$ cat src/rtl/ransac_residual_sequencer.sv
// Computes r = a*x + b*y + c as two chained FMA ops on a shared FMA unit and flags |r| <= threshold.
// Latency: 1 accept cycle + two FMA round trips + 1 result cycle; min one idle cycle between samples.
// Backpressure: in_ready low from accept until the result transfers; operands/result held until ready.
package ransac_fixed;
    localparam int fixed_width   = 32;
    localparam int fraction_bits = 16;

    typedef logic signed [fixed_width-1:0] fixed_t;

    localparam fixed_t fixed_max = {1'b0, {(fixed_width-1){1'b1}}};
    localparam fixed_t fixed_min = {1'b1, {(fixed_width-1){1'b0}}};

    typedef enum logic [1:0] {
        FMA_OPCODE_POS_A_POS_C = 2'd0,
        FMA_OPCODE_NEG_A_POS_C = 2'd1,
        FMA_OPCODE_POS_A_NEG_C = 2'd2,
        FMA_OPCODE_NEG_A_NEG_C = 2'd3
    } fma_opcode_t;
endpackage

module ransac_residual_sequencer
    import ransac_fixed::*;
#(
    parameter int unsigned timeout_cycles = 256
) (
    input  logic        clock,
    input  logic        reset,
    input  logic        in_valid,
    output logic        in_ready,
    input  fixed_t      line_a,
    input  fixed_t      line_b,
    input  fixed_t      line_c,
    input  fixed_t      point_x,
    input  fixed_t      point_y,
    input  fixed_t      threshold,
    output logic        fma_input_valid,
    input  logic        fma_input_ready,
    output fixed_t      fma_a,
    output fixed_t      fma_b,
    output fixed_t      fma_c,
    output fma_opcode_t fma_opcode,
    input  logic        fma_output_valid,
    input  fixed_t      fma_r,
    output logic        out_valid,
    input  logic        out_ready,
    output fixed_t      residual,
    output logic        is_inlier,
    output logic        fma_timeout
);

    localparam int unsigned CNT_W = $clog2(timeout_cycles + 1);
    localparam logic [CNT_W-1:0] CNT_LAST = CNT_W'(timeout_cycles - 1);

    typedef struct packed {
        fixed_t a;
        fixed_t b;
        fixed_t c;
        fixed_t x;
        fixed_t y;
        fixed_t thr;
    } sample_t;

    typedef enum logic [2:0] {
        ST_IDLE   = 3'd0,
        ST_ISSUE1 = 3'd1,
        ST_WAIT1  = 3'd2,
        ST_ISSUE2 = 3'd3,
        ST_WAIT2  = 3'd4,
        ST_RESULT = 3'd5
    } state_t;

    state_t           state_q, state_d;
    logic [CNT_W-1:0] cnt_q, cnt_d;
    logic             seen_low_q, seen_low_d;
    sample_t          sample_q, sample_d;
    fixed_t           t_q, t_d;
    fixed_t           residual_q, residual_d;
    logic             is_inlier_q, is_inlier_d;
    logic             fma_timeout_q, fma_timeout_d;

    logic   cnt_expired;
    logic   result_hit;
    logic   timeout_hit;
    logic   in_fma_step;
    fixed_t r_abs;
    logic   r_inlier;

    assign cnt_expired = (cnt_q == CNT_LAST);
    // A result only counts once the FMA has dropped the level left over from its previous op.
    assign result_hit  = seen_low_q && fma_output_valid;
    assign in_fma_step = (state_q == ST_ISSUE1) || (state_q == ST_WAIT1) ||
                         (state_q == ST_ISSUE2) || (state_q == ST_WAIT2);

    always_ff @(posedge clock or negedge reset) begin
        if (!reset) begin
            state_q <= ST_IDLE;
        end else begin
            state_q <= state_d;
        end
    end

    always_comb begin
        state_d     = state_q;
        timeout_hit = 1'b0;
        case (state_q)
            ST_IDLE: begin
                if (in_valid) state_d = ST_ISSUE1;
            end
            ST_ISSUE1: begin
                if (fma_input_ready) begin
                    state_d = ST_WAIT1;
                end else if (cnt_expired) begin
                    state_d     = ST_RESULT;
                    timeout_hit = 1'b1;
                end
            end
            ST_WAIT1: begin
                if (result_hit) begin
                    state_d = ST_ISSUE2;
                end else if (cnt_expired) begin
                    state_d     = ST_RESULT;
                    timeout_hit = 1'b1;
                end
            end
            ST_ISSUE2: begin
                if (fma_input_ready) begin
                    state_d = ST_WAIT2;
                end else if (cnt_expired) begin
                    state_d     = ST_RESULT;
                    timeout_hit = 1'b1;
                end
            end
            ST_WAIT2: begin
                if (result_hit) begin
                    state_d = ST_RESULT;
                end else if (cnt_expired) begin
                    state_d     = ST_RESULT;
                    timeout_hit = 1'b1;
                end
            end
            ST_RESULT: begin
                if (out_ready) state_d = ST_IDLE;
            end
            default: state_d = ST_IDLE;
        endcase
    end

    always_comb begin
        in_ready        = (state_q == ST_IDLE);
        fma_input_valid = (state_q == ST_ISSUE1) || (state_q == ST_ISSUE2);
        out_valid       = (state_q == ST_RESULT);
        fma_a           = sample_q.b;
        fma_b           = sample_q.y;
        fma_c           = sample_q.c;
        if (state_q == ST_ISSUE2) begin
            fma_a = sample_q.a;
            fma_b = sample_q.x;
            fma_c = t_q;
        end
    end

    assign fma_opcode  = FMA_OPCODE_POS_A_POS_C;
    assign residual    = residual_q;
    assign is_inlier   = is_inlier_q;
    assign fma_timeout = fma_timeout_q;

    // Negating the most-negative value would wrap, so it saturates to the largest positive.
    always_comb begin
        r_abs = fma_r;
        if (fma_r == fixed_min) begin
            r_abs = fixed_max;
        end else if (fma_r < 0) begin
            r_abs = -fma_r;
        end
        r_inlier = (r_abs <= $signed(sample_q.thr));
    end

    always_comb begin
        sample_d      = sample_q;
        t_d           = t_q;
        residual_d    = residual_q;
        is_inlier_d   = is_inlier_q;
        fma_timeout_d = fma_timeout_q | timeout_hit;
        seen_low_d    = seen_low_q;
        cnt_d         = cnt_q;

        if (state_q == ST_IDLE && in_valid) begin
            sample_d = '{a: line_a, b: line_b, c: line_c,
                         x: point_x, y: point_y, thr: threshold};
        end
        if (state_q == ST_WAIT1 && result_hit) begin
            t_d = fma_r;
        end
        if (state_q == ST_WAIT2 && result_hit) begin
            residual_d  = fma_r;
            is_inlier_d = r_inlier;
        end
        if (timeout_hit) begin
            residual_d  = '0;
            is_inlier_d = 1'b0;
        end

        if (state_d != state_q) begin
            seen_low_d = 1'b0;
            cnt_d      = '0;
        end else begin
            if ((state_q == ST_WAIT1 || state_q == ST_WAIT2) && !fma_output_valid) begin
                seen_low_d = 1'b1;
            end
            cnt_d = in_fma_step ? cnt_q + CNT_W'(1) : '0;
        end
    end

    always_ff @(posedge clock or negedge reset) begin
        if (!reset) begin
            cnt_q         <= '0;
            seen_low_q    <= 1'b0;
            sample_q      <= '0;
            t_q           <= '0;
            residual_q    <= '0;
            is_inlier_q   <= 1'b0;
            fma_timeout_q <= 1'b0;
        end else begin
            cnt_q         <= cnt_d;
            seen_low_q    <= seen_low_d;
            sample_q      <= sample_d;
            t_q           <= t_d;
            residual_q    <= residual_d;
            is_inlier_q   <= is_inlier_d;
            fma_timeout_q <= fma_timeout_d;
        end
    end

endmodule
$ cat config.mk
export PLATFORM = asap7
export DESIGN_NAME = ransac_residual_sequencer
export DESIGN_NICKNAME = d
export VERILOG_FILES = /design/src/rtl/ransac_residual_sequencer.sv
export SDC_FILE = /design/constraint.sdc
export NUM_CORES = 1
export LEC_CHECK = 0
export BUFFER_PORTS_ARGS = -buffer_cell BUFx2_ASAP7_75t_R
export CORE_MARGIN = 1.2
export CORE_UTILIZATION = 30
export CORNER = BC
export CTS_CLUSTER_SIZE = 20
export DETAILED_ROUTE_END_ITERATION = 7
export RECOVER_POWER = 100
export SYNTH_ARGS = -nofsm -noshare
export SYNTH_HDL_FRONTEND = slang
export SYNTH_SLANG_ARGS = --single-unit
$ cat constraint.sdc
# times in ps, capacitances in fF
create_clock -name clock -period 873 [get_ports clock]
set_input_delay 174.6 -clock clock [delete_from_list [all_inputs] [get_ports clock]]
set_output_delay 174.6 -clock clock [all_outputs]
set_load 1 [all_outputs]
# Word-level counts from Yosys, hierarchy flattened
# Index checks and enable logic that the tools add are counted.
# W data, S select, Z words.
[totals] regBits=271 inputBits=230 out_inout_bits=135 word_cells=67
[op_classes] addsub=2 n_lt_le_gt_ge=2 eq_ne=8 muxes=25 bitwise_logic=1 reduce_logical=16
[op_table] cell="$mux W32" n=7
[op_table] cell="$eq A32 B32 Y1 const B" n=1
[op_table] cell="$le A32 B32 Y1" n=1
[op_table] cell="$lt A32 B1 Y1 const B" n=1
[op_table] cell="$neg A32 Y32" n=1
[op_table] cell="$mux W3" n=7
[op_table] cell="$mux W9" n=2
[op_table] cell="$pmux W3 S6" n=1
[op_table] cell="$add A9 B1 Y9 const B" n=1
[op_table] cell="$eq A9 B8 Y1 const B" n=1
[op_table] cell="$mux W1" n=7
[op_table] cell="$eq A3 B2 Y1 const B" n=2
[op_table] cell="$eq A3 B3 Y1 const B" n=2
[op_table] cell="$logic_and A1 B1 Y1" n=5
[op_table] cell="$logic_or A1 B1 Y1" n=5
[op_table] cell="$reduce_bool A2 Y1" n=2
[op_table] cell="$reduce_or A2 Y1" n=2
[op_table] cell="$eq A3 B1 Y1 const B" n=1
[op_table] cell="$logic_not A3 Y1" n=1
[op_table] cell="$ne A3 B3 Y1" n=1
[op_table] cell="$pmux W1 S2" n=1
[op_table] cell="$logic_not A1 Y1" n=1
[op_table] cell="$or A1 B1 Y1" n=1

# Depth between registers and ports, before layout
# Gate-level depths: netlist (run 1).
[depth] ltp_word=6 depth_mapped=14 mapped_depth_nobuf=10

# Worst setup path before layout (run 1)
# OpenSTA, ideal clock, no wires.
[synth_timing] path_type="input-to-reg" from="input fma_r[10]" to="register is_inlier_q, in the netlist is_inlier" setup_time_ps=14.6 t_arrival_ps=455.9 required_ps=858.4 path_slack_ps=402.5 path_stages=14 path_buffers=4 path_cell_list="BUFx3 OR5x1 BUFx3 OR3x2 OR5x1 BUFx6f BUFx12f OAI21x1 AOI221x1 OR5x1 OR5x1 NOR3x1 AO211x2 AO21x2"
[synth_between] elab_chain_cells=6 word_cells_on_any_way=8 cone_classes="add/sub: 1; order compare: 2; eq/ne: 1; mux: 4"
[synth_rtl] item="from (decl)" line_no="43" rtl="input fixed_t fma_r,"
[synth_rtl] item="$neg A32 Y32 / $lt A32 B1 Y1 (equally long branches)" line_no="173, 172"
[synth_rtl] item="$mux W32" line_no="172" rtl="end else if (fma_r < 0) begin"
[synth_rtl] item="$mux W32 (*)" line_no="170" rtl="if (fma_r == fixed_min) begin"
[synth_rtl] item="$le A32 B32 Y1 (*)" line_no="175" rtl="r_inlier = (r_abs <= $signed(sample_q.thr));"
[synth_rtl] item="$mux W1 (*)" line_no="194" rtl="if (state_q == ST_WAIT2 && result_hit) begin"
[synth_rtl] item="$mux W1 (*)" line_no="198" rtl="if (timeout_hit) begin"
[synth_rtl] item="to (signal assigned)" line_no="229" rtl="is_inlier_q <= is_inlier_d;"
[synth_rtl] item="to (decl)" line_no="78" rtl="logic is_inlier_q, is_inlier_d;"
# Mark *: on every way between the ends. The rest lies on a longest branch, timed or not. The select of a mux whose other input is x is not followed.
# A chain may end at the register's enable or synchronous reset.

# Worst setup path after layout (run 1)
[layout_timing] from="register state_q[2]" to="output fma_a[13]"
[layout_between] elab_chain_cells=2
[layout_rtl] item="from (decl)" line_no="72" rtl="state_t state_q, state_d;"
[layout_rtl] item="from (signal assigned)" line_no="98" rtl="state_q <= state_d;"
[layout_rtl] item="$eq A3 B2 Y1" line_no="155" rtl="if (state_q == ST_ISSUE2) begin"
[layout_rtl] item="$mux W32" line_no="155"
[layout_rtl] item="to (decl)" line_no="38" rtl="output fixed_t fma_a,"
# Every way passes these cells.

==> impl_metrics.py, run 1 <==
metrics = {
    "timing": {
        "period_share": 0.824,
        "fmax_mhz": 1390,
        "setup_viol": 0,
        "hold_slack_ps": 46.8,
        "worstMarginPinSlew_ps": 420,
        "fin_crit_ps": 719,
        "rsz0062_at_grt": "false",
        "finalClockSkew_ps": 6.95,
        "hold_viol_final": 0,
        "tns_ps": 0,
        "drv_slew": 318,
        "slew_headroom": -0.313,
    },
    "worst_setup_path": {
        "critPathMaxFanout": 52,
        "reg2reg_depth": 5,
        "cp.required_ps": 698,
        "reg2reg_slack_ps": 303,
        "cp.arrival_ps": 545,
        "rr_endpoint": "sample_q[37]",
        "timing.rr.start": "state_q[2]",
        "critical_path.endpoint_type": "output port",
        "start_kind": "flip-flop",
        "crit_type": "flip-flop to output port",
    },
    "run_status": {
        "status": "complete, but fails checks",
        "violations": "capacitance limit, slew limit",
    },
    "logic_synthesis": {
        "synth.distinct_cells": 43,
        "synth_xor_area_frac": 0.0241,
        "async_flop_share": 1.00,
        "ys_ff_latch": 271,
        "synthFlopType": "DFFASRHQNx1",
        "ys_seq_area_frac": 0.469,
        "avgSynthCellArea_um2": 0.147,
        "yosysWarnings": 1,
        "synth_compound_area_frac": 0.234,
        "synthAdderAreaFrac": 0.00778,
        "synthCells": 1490,
        "synth-simple-area-share": 0.209,
        "synth_comb_area_leader": "compound AO/OA/AOI/OAI gates",
        "synth_area_um2": 219,
    },
    "drt": {
        "vias": 16200,
        "firstDrtPassIters": 4,
        "routed_wl_um": 6090,
        "wl_per_cell_um": 2.66,
        "avgViaCountPerCell": 7.08,
        "drc_errors": 0,
        "dr.first_iter.drc_count": 330,
        "antenna_left": 0,
    },
    "floorplan": {
        "ios": 365,
        "start_util": 0.304,
        "die-area_um2": 866,
        "rows": 99,
        "dieWidth_um": 29.4,
        "die_height_um": 29.4,
        "core_um2": 720,
    },
    "min_path": {
        "worstHoldPathCells": 2,
        "min_path_type": "flip-flop to flip-flop",
        "min_to": "residual[7]",
        "hp-start": "residual[7]",
    },
    "clock_network": {
        "clk_latency_ps": 68,
        "root_buffer": "BUFx8",
        "cts_hold_buf": 0,
        "cts_tree": "built",
        "cts_buffers": 17,
        "h-tree-depth": 1,
        "clock_path_buffers": 3,
        "cts.clk_slew.worst_paths_ps": 15,
        "cts_post_setup_buffers_inserted": 0,
        "post_cts_resize_count": 0,
        "cts_sinks": 271,
    },
    "grt": {
        "grt_pass1_wl_um": 8940,
        "grt_pass1_vias": 14700,
        "grt_overflow_total": 0,
        "grt_usage": 0.0813,
        "grt_max_degree": 112,
    },
    "flow_run": {
        "drv_cap": 3,
    },
    "final_layout": {
        "layout-area-overhead-vs-synth_pct": 19.6,
        "nets": 2269,
        "antennaDiodeCount": 0,
        "finalNonFillerCells": 2289,
        "layout-drive-gt1-share": 0.306,
    },
    "power": {
        "vdd_ir_drop_max_mv": 3.80,
        "p_total_mw": 2.41,
        "leakagePower_nw": 120,
        "cellPowerDensity_nw_per_um2": 9200,
    },
    "placement": {
        "dp.cells": 2268,
        "place_hpwl_um": 4480,
        "place_congestion": 0.573,
        "port_buffers": 362,
    },
}
final cells by class:
type                    instances  area, um2
flip-flops and latches        271        103
clock inverters                 2      0.233
clock buffers                  19       5.37
inverters                      77       3.37
well taps                     248       7.23
repair buffers                371       27.0
fillers                      3431        458
tie cells                     273       11.9
multi-input cells            1028        104
sequential cells by signal, summed over array words and instances (netlist names):
register,count
sample_q,192
state_q,3
is_inlier,1
residual,32
cnt_q,9
t_q,32
seen_low_q,1
fma_timeout,1
critical path, cell delays in order (launching register included):
cell and delay, ps:
DFFASRHQNx1 64, INVx1 26, OR3x1 165, BUFx2 127, AOI21x1 19, BUFx2 22
power breakdown:
group / switching, mW / internal [mW]
sequential: 0.182 / 0.778
combinational: 0.517 / 0.591
clock: 0.167 / 0.175
metal layers:
layer  GRT usage  up-vias  routed length (um)
M7             0        -                   0
M6             0        0                   4
M5        0.0280        2                 358
M4        0.0278      250                 650
M3         0.151     1014                2690
M2         0.195     9060                2380
M1             -     5869                   -
metrics by stage:
step	setup WS [ps]	utilization	instance area, um2
after floorplan	402	-	231
final	154	0.364	262
after global placement	220	0.357	257
after global routing	134	0.364	262
after detailed placement	211	0.357	257
after CTS	280	0.365	263
worst max-delay path by stage:
stage	startpoint	end	cells after the start	slack, ps
6_report	state_q[2]	fma_a[13]	5	154
3_5_place_dp	fma_r[31]	is_inlier	11	211
3_3_place_gp	fma_r[31]	is_inlier	11	220
5_1_grt	state_q[2]	fma_a[13]	5	134
4_1_cts	fma_r[31]	is_inlier	11	280
2_1_floorplan	fma_r[10]	is_inlier	14	402
synthesized netlist by cell type, types with 22 or more instances:
cell type    instances  share of area
OR3x1               25          0.010
INVx1               77          0.015
AOI21x1            117          0.062
AND3x1              44          0.018
DFFASRHQNx1        271           0.47
OA21x2              28          0.013
AO22x1              34          0.020
AO21x1             244          0.097
AND2x2             116          0.046
NAND2x1             22         0.0088
XNOR2x2             22          0.016
BUFx2              100          0.033
OR4x1               32          0.015
NOR2x1             219          0.087
cells in the final DEF (no fill, tap or decap), types with 8 or more instances in the layout:
cell         netlist  routed
AND2x2           116     116
AND3x1            44      44
AO21x1           244     244
AO22x1            34      34
AOI21x1          117     117
BUFx16f            0      14
BUFx2            100     371
DFFASRHQNx1      271     271
INVx1             77      77
MAJx2             13      13
NAND2x1           22      22
NOR2x1           219     219
NOR3x1            10      10
OA211x2            9       9
OA21x2            28      28
OA31x2            10      10
OAI21x1           15      15
OR2x2             14      14
OR3x1             25      25
OR4x1             32      32
OR5x1              8       8
TIEHIx1            1     271
XNOR2x2           22      22
XOR2x2            11      11
logic make-up after synthesis:
group           Yosys count
buf+inv                 189
other cells               2
simple gates            502
flops                   271
fa+ha+maj                13
compound gates          480
xor+xnor                 33
(Power assumes the default switching activity.)
==> run 2: changes to the inputs <==
clock period = 705 ps   (was 873 ps; I/O delays follow)
==> impl_metrics.py, run 2 (synthesis gave the netlist of run 1 again) <==
metrics = {
    "run_status": {
        "status": "complete, but fails checks",
        "violations": "capacitance limit, slew limit",
    },
    "worst_setup_path": {
        "start_kind": "flip-flop",
        "crit_type": "flip-flop to output port",
        "crit_slowest_cell": "AND3x1",
        "critical_path.endpoint_type": "output port",
        "cp_cell_sequence": "INVx1 -> AND3x1 -> BUFx3 -> AND2x2 -> AOI21x1 -> BUFx2",
        "reg2reg_slack_ps": 245,
        "critPathMaxFanout": 55,
        "cp.buffers_inverters": 3,
        "cp.arrival_ps": 438,
        "crit_family": "simple AND/OR/NAND/NOR gates",
        "cp.required_ps": 564,
        "critical_path.max_stage_delay_ps": 140,
    },
    "grt": {
        "grt_overflow_total": 0,
        "grt_pass1_vias": 14900,
        "grt_max_degree": 121,
        "grt_usage": 0.0822,
        "grt_pass1_wl_um": 9030,
    },
    "final_layout": {
        "fillCellCount": 3507,
        "largest_reg_flops": 192,
        "nets": 2275,
        "layout_commonest_cell": "BUFx2",
        "layout-area-overhead-vs-synth_pct": 20.3,
        "layout-drive-gt1-share": 0.309,
        "final_util": 0.366,
        "design_area_um2": 264,
        "top_register": "sample_q",
        "antennaDiodeCount": 0,
        "final_cell_mix": "373 x BUFx2, 271 x DFFASRHQNx1, 271 x TIEHIx1",
    },
    "clock_network": {
        "cts_hold_buf": 0,
        "cts_post_setup_buffers_inserted": 0,
        "h-tree-depth": 1,
        "cts.clk_slew.worst_paths_ps": 19,
        "root_buffer": "BUFx8",
        "cts_buffers": 18,
        "clock_path_buffers": 3,
        "cts_tree": "built",
        "cts_sinks": 271,
        "post_cts_resize_count": 0,
        "clk_latency_ps": 70,
    },
    "placement": {
        "place_hpwl_um": 4580,
        "port_buffers": 362,
        "place_ws_ps": 161,
        "placed_cell_area_um2": 257,
        "place_congestion": 0.620,
    },
    "floorplan": {
        "die_height_um": 29.4,
        "start_util": 0.304,
        "core_um2": 720,
        "dieWidth_um": 29.4,
        "rows": 99,
        "ios": 365,
        "die-area_um2": 866,
    },
    "power": {
        "vdd_ir_drop_max_mv": 4.60,
        "leakagePower_nw": 121,
        "cellPowerDensity_nw_per_um2": 11400,
        "p_total_mw": 3.02,
    },
    "drt": {
        "routed_wl_um": 6130,
        "wl_per_cell_um": 2.67,
        "firstDrtPassIters": 4,
        "antenna_left": 0,
        "vias": 16500,
        "avgViaCountPerCell": 7.17,
        "dr.first_iter.drc_count": 341,
        "drc_errors": 0,
    },
    "timing": {
        "finalClockSkew_ps": 7.98,
        "slew_headroom": -0.402,
        "fmax_mhz": 1730,
        "rsz0062_at_grt": "false",
        "drv_slew": 381,
        "setup_viol": 0,
        "tns_ps": 0,
        "period_share": 0.822,
        "fin_ws_ps": 126,
        "fin_crit_ps": 579,
        "worstMarginPinSlew_ps": 449,
        "hold_viol_final": 0,
    },
    "min_path": {
        "min_path_type": "flip-flop to flip-flop",
    },
    "flow_run": {
        "drv_cap": 4,
    },
}
-- run 2: changes by cell type in the layout (fill, tap and decap cells not counted), sizes merged --
cell | before | now
BUF | 390 | 398
CKINVDC | 0 | 1
INV | 79 | 81
-- run 2: worst paths after layout --
path                               from      endpoint  cells after the start
max                          state_q[0]      fma_a[3]                      6
max in group asynchronous         reset   sample_q[4]                      2
min reg2reg                residual[11]  residual[11]                      2
min                        residual[11]  residual[11]                      2
max reg2reg                  state_q[2]  sample_q[41]                      5
min in group asynchronous         reset      cnt_q[1]                      1
-- run 2: layer usage --
layer | wire, um | vias up | global-route usage
M4 | 701 | 255 | 0.0288
M6 | 1 | 0 | 0
M5 | 344 | 2 | 0.0273
M3 | 2750 | 1118 | 0.155
M2 | 2330 | 9235 | 0.194
M1 | - | 5886 | -
M7 | 0 | - | 0
-- run 2: area by class of cell --
type | instances | area [um2] | area share
flip-flops and latches | 271 | 103 | 0.390
inverters | 77 | 3.37 | 0.0128
clock inverters | 5 | 0.744 | 0.00282
well taps | 248 | 7.23 | 0.0274
repair buffers | 376 | 27.5 | 0.104
clock buffers | 22 | 5.89 | 0.0223
multi-input cells | 1028 | 104 | 0.395
tie cells | 273 | 11.9 | 0.0453
-- run 2: worst register-to-register path, stage delays in order (launching register included) --
cell and delay, ps:
DFFASRHQNx1 64, AND3x1 69, AND2x2 59, BUFx2 168, NOR2x1 70, AO21x1 23
-- run 2: report_power, final --
group / leakage, nW / internal (mW) / switching (mW)
Sequential: 30.9 / 0.962 / 0.225
Combinational: 83.8 / 0.726 / 0.641
Clock: 6.30 / 0.240 / 0.220
Total: 121 / 1.93 / 1.09
-- run 2: metrics by stage --
| step | cells | hold WS, ps |
|---|---|---|
| after global routing | 2300 | 48.6 |
| after global placement | 2273 | 46.3 |
| final | 2300 | 46.4 |
| after floorplan | 1761 | 46.3 |
| after detailed placement | 2273 | 46.4 |
| after CTS | 2300 | 47.0 |
==> run 3: changes to the inputs <==
clock period = 490 ps   (was 705 ps; I/O delays follow)
==> impl_metrics.py, run 3 (synthesis gave the netlist of run 1 again) <==
metrics = {
    "run_status": {
        "status": "complete, but fails checks",
        "violations": "slew limit",
    },
    "placement": {
        "place_hpwl_um": 4690,
        "port_buffers": 362,
        "dp.cells": 2289,
        "place_ws_ps": 39.9,
        "place_congestion": 0.577,
    },
    "clock_network": {
        "h-tree-depth": 1,
        "cts_sinks": 271,
        "cts_tree": "built",
        "post_cts_resize_count": 0,
        "cts.clk_slew.worst_paths_ps": 15,
        "cts_post_setup_buffers_inserted": 0,
        "clock_path_buffers": 3,
        "cts_buffers": 18,
        "root_buffer": "BUFx8",
        "clk_latency_ps": 71,
        "cts_hold_buf": 0,
    },
    "drt": {
        "drc_errors": 0,
        "routed_wl_um": 6140,
        "wl_per_cell_um": 2.65,
        "antenna_left": 0,
        "wl_m3_um": 2760,
        "route.m4.wl_um": 739,
        "dr.first_iter.drc_count": 386,
        "vias": 16300,
        "avgViaCountPerCell": 7.03,
        "firstDrtPassIters": 4,
        "wl_m2_um": 2300,
    },
    "power": {
        "p_total_mw": 4.35,
        "vdd_ir_drop_max_mv": 6.61,
        "leakagePower_nw": 123,
        "cellPowerDensity_nw_per_um2": 16400,
    },
    "final_layout": {
        "layout-drive-gt1-share": 0.316,
        "finalNonFillerCells": 2318,
        "nets": 2291,
        "antennaDiodeCount": 0,
        "final_cell_mix": "382 x BUFx2, 271 x DFFASRHQNx1, 271 x TIEHIx1",
        "top_register": "sample_q",
        "layout-area-overhead-vs-synth_pct": 21.3,
        "largest_reg_flops": 192,
        "layout_commonest_cell": "BUFx2",
    },
    "timing": {
        "drv_slew": 62,
        "setup_viol": 0,
        "worstMarginPinSlew_ps": 367,
        "slew_headroom": -0.148,
        "period_share": 0.915,
        "fin_crit_ps": 448,
        "hold_viol_final": 0,
        "tns_ps": 0,
        "fmax_mhz": 2230,
        "fin_ws_ps": 41.5,
        "finalClockSkew_ps": 8.64,
        "rsz0062_at_grt": "false",
    },
    "grt": {
        "grt_pass1_wl_um": 9030,
        "grt_max_degree": 97,
        "grt_overflow_total": 0,
        "grt_usage": 0.0821,
        "grt_pass1_vias": 15000,
    },
    "floorplan": {
        "dieWidth_um": 29.4,
        "rows": 99,
        "core_um2": 720,
        "start_util": 0.304,
        "die-area_um2": 866,
        "die_height_um": 29.4,
        "ios": 365,
    },
    "worst_setup_path": {
        "crit_type": "flip-flop to output port",
        "cp.required_ps": 392,
        "critical_path.endpoint_type": "output port",
        "cp.arrival_ps": 350,
        "critPathMaxFanout": 34,
        "start_kind": "flip-flop",
    },
    "flow_run": {
        "drv_cap": 0,
    },
    "min_path": {
        "min_path_type": "input port to flip-flop",
    },
}
-- run 3: changes by cell type in the layout (fill, tap and decap cells not counted), moves of 2 or more --
cell / before / now
BUFx2: 373 / 382
BUFx3: 5 / 9
BUFx6f: 0 / 3
BUFx12: 1 / 3
BUFx8: 4 / 6
INVx5: 2 / 0
OR3x2: 0 / 2
-- run 3: cell type report --
class	count	area (um2)
flip-flops and latches	271	103
repair buffers	392	28.9
fillers	3441	454
clock buffers	26	6.71
inverters	77	3.37
clock inverters	3	0.773
tie cells	273	11.9
well taps	248	7.23
multi-input cells	1028	104
-- run 3: final timing paths --
path | from | endpoint | slack [ps] | depth (start not counted)
min | point_y[13] | sample_q[45] | 38 | 2
max in group asynchronous | reset | sample_q[142] | 196 | 2
min in group asynchronous | reset | residual[5] | 78 | 1
max reg2reg | state_q[2] | sample_q[81] | 79 | 6
max | state_q[0] | fma_a[26] | 42 | 6
min reg2reg | residual[27] | residual[27] | 46 | 2
-- run 3: routing by layer --
layer / vias to the layer above / share of wire / global-route usage
M3: 1071 / 0.45 / 0.157
M2: 9067 / 0.37 / 0.187
M6: 0 / 0 / 0
M4: 246 / 0.12 / 0.0337
M7: - / 0 / 0
M1: 5920 / - / -
M5: 2 / 0.056 / 0.0266
-- run 3: stage by stage --
stage	hold slack (ps)	util	cell area, um2
after detailed placement	46.4	0.360	259
after global routing	32.5	0.369	266
after CTS	32.3	0.370	267
after global placement	46.2	0.360	259
after floorplan	46.3	-	231
final	37.5	0.369	266
-- run 3: power by group --
group / switching (mW) / internal [mW]
Clock: 0.316 / 0.388
Combinational: 0.922 / 1.01
Sequential: 0.327 / 1.38
-- run 3: critical path, stage by stage (launching register included) --
cell and delay, ps:
DFFASRHQNx1 62, INVx1 36, AND3x2 58, BUFx2 48, AND2x2 26, AOI21x1 8
BUFx2 17
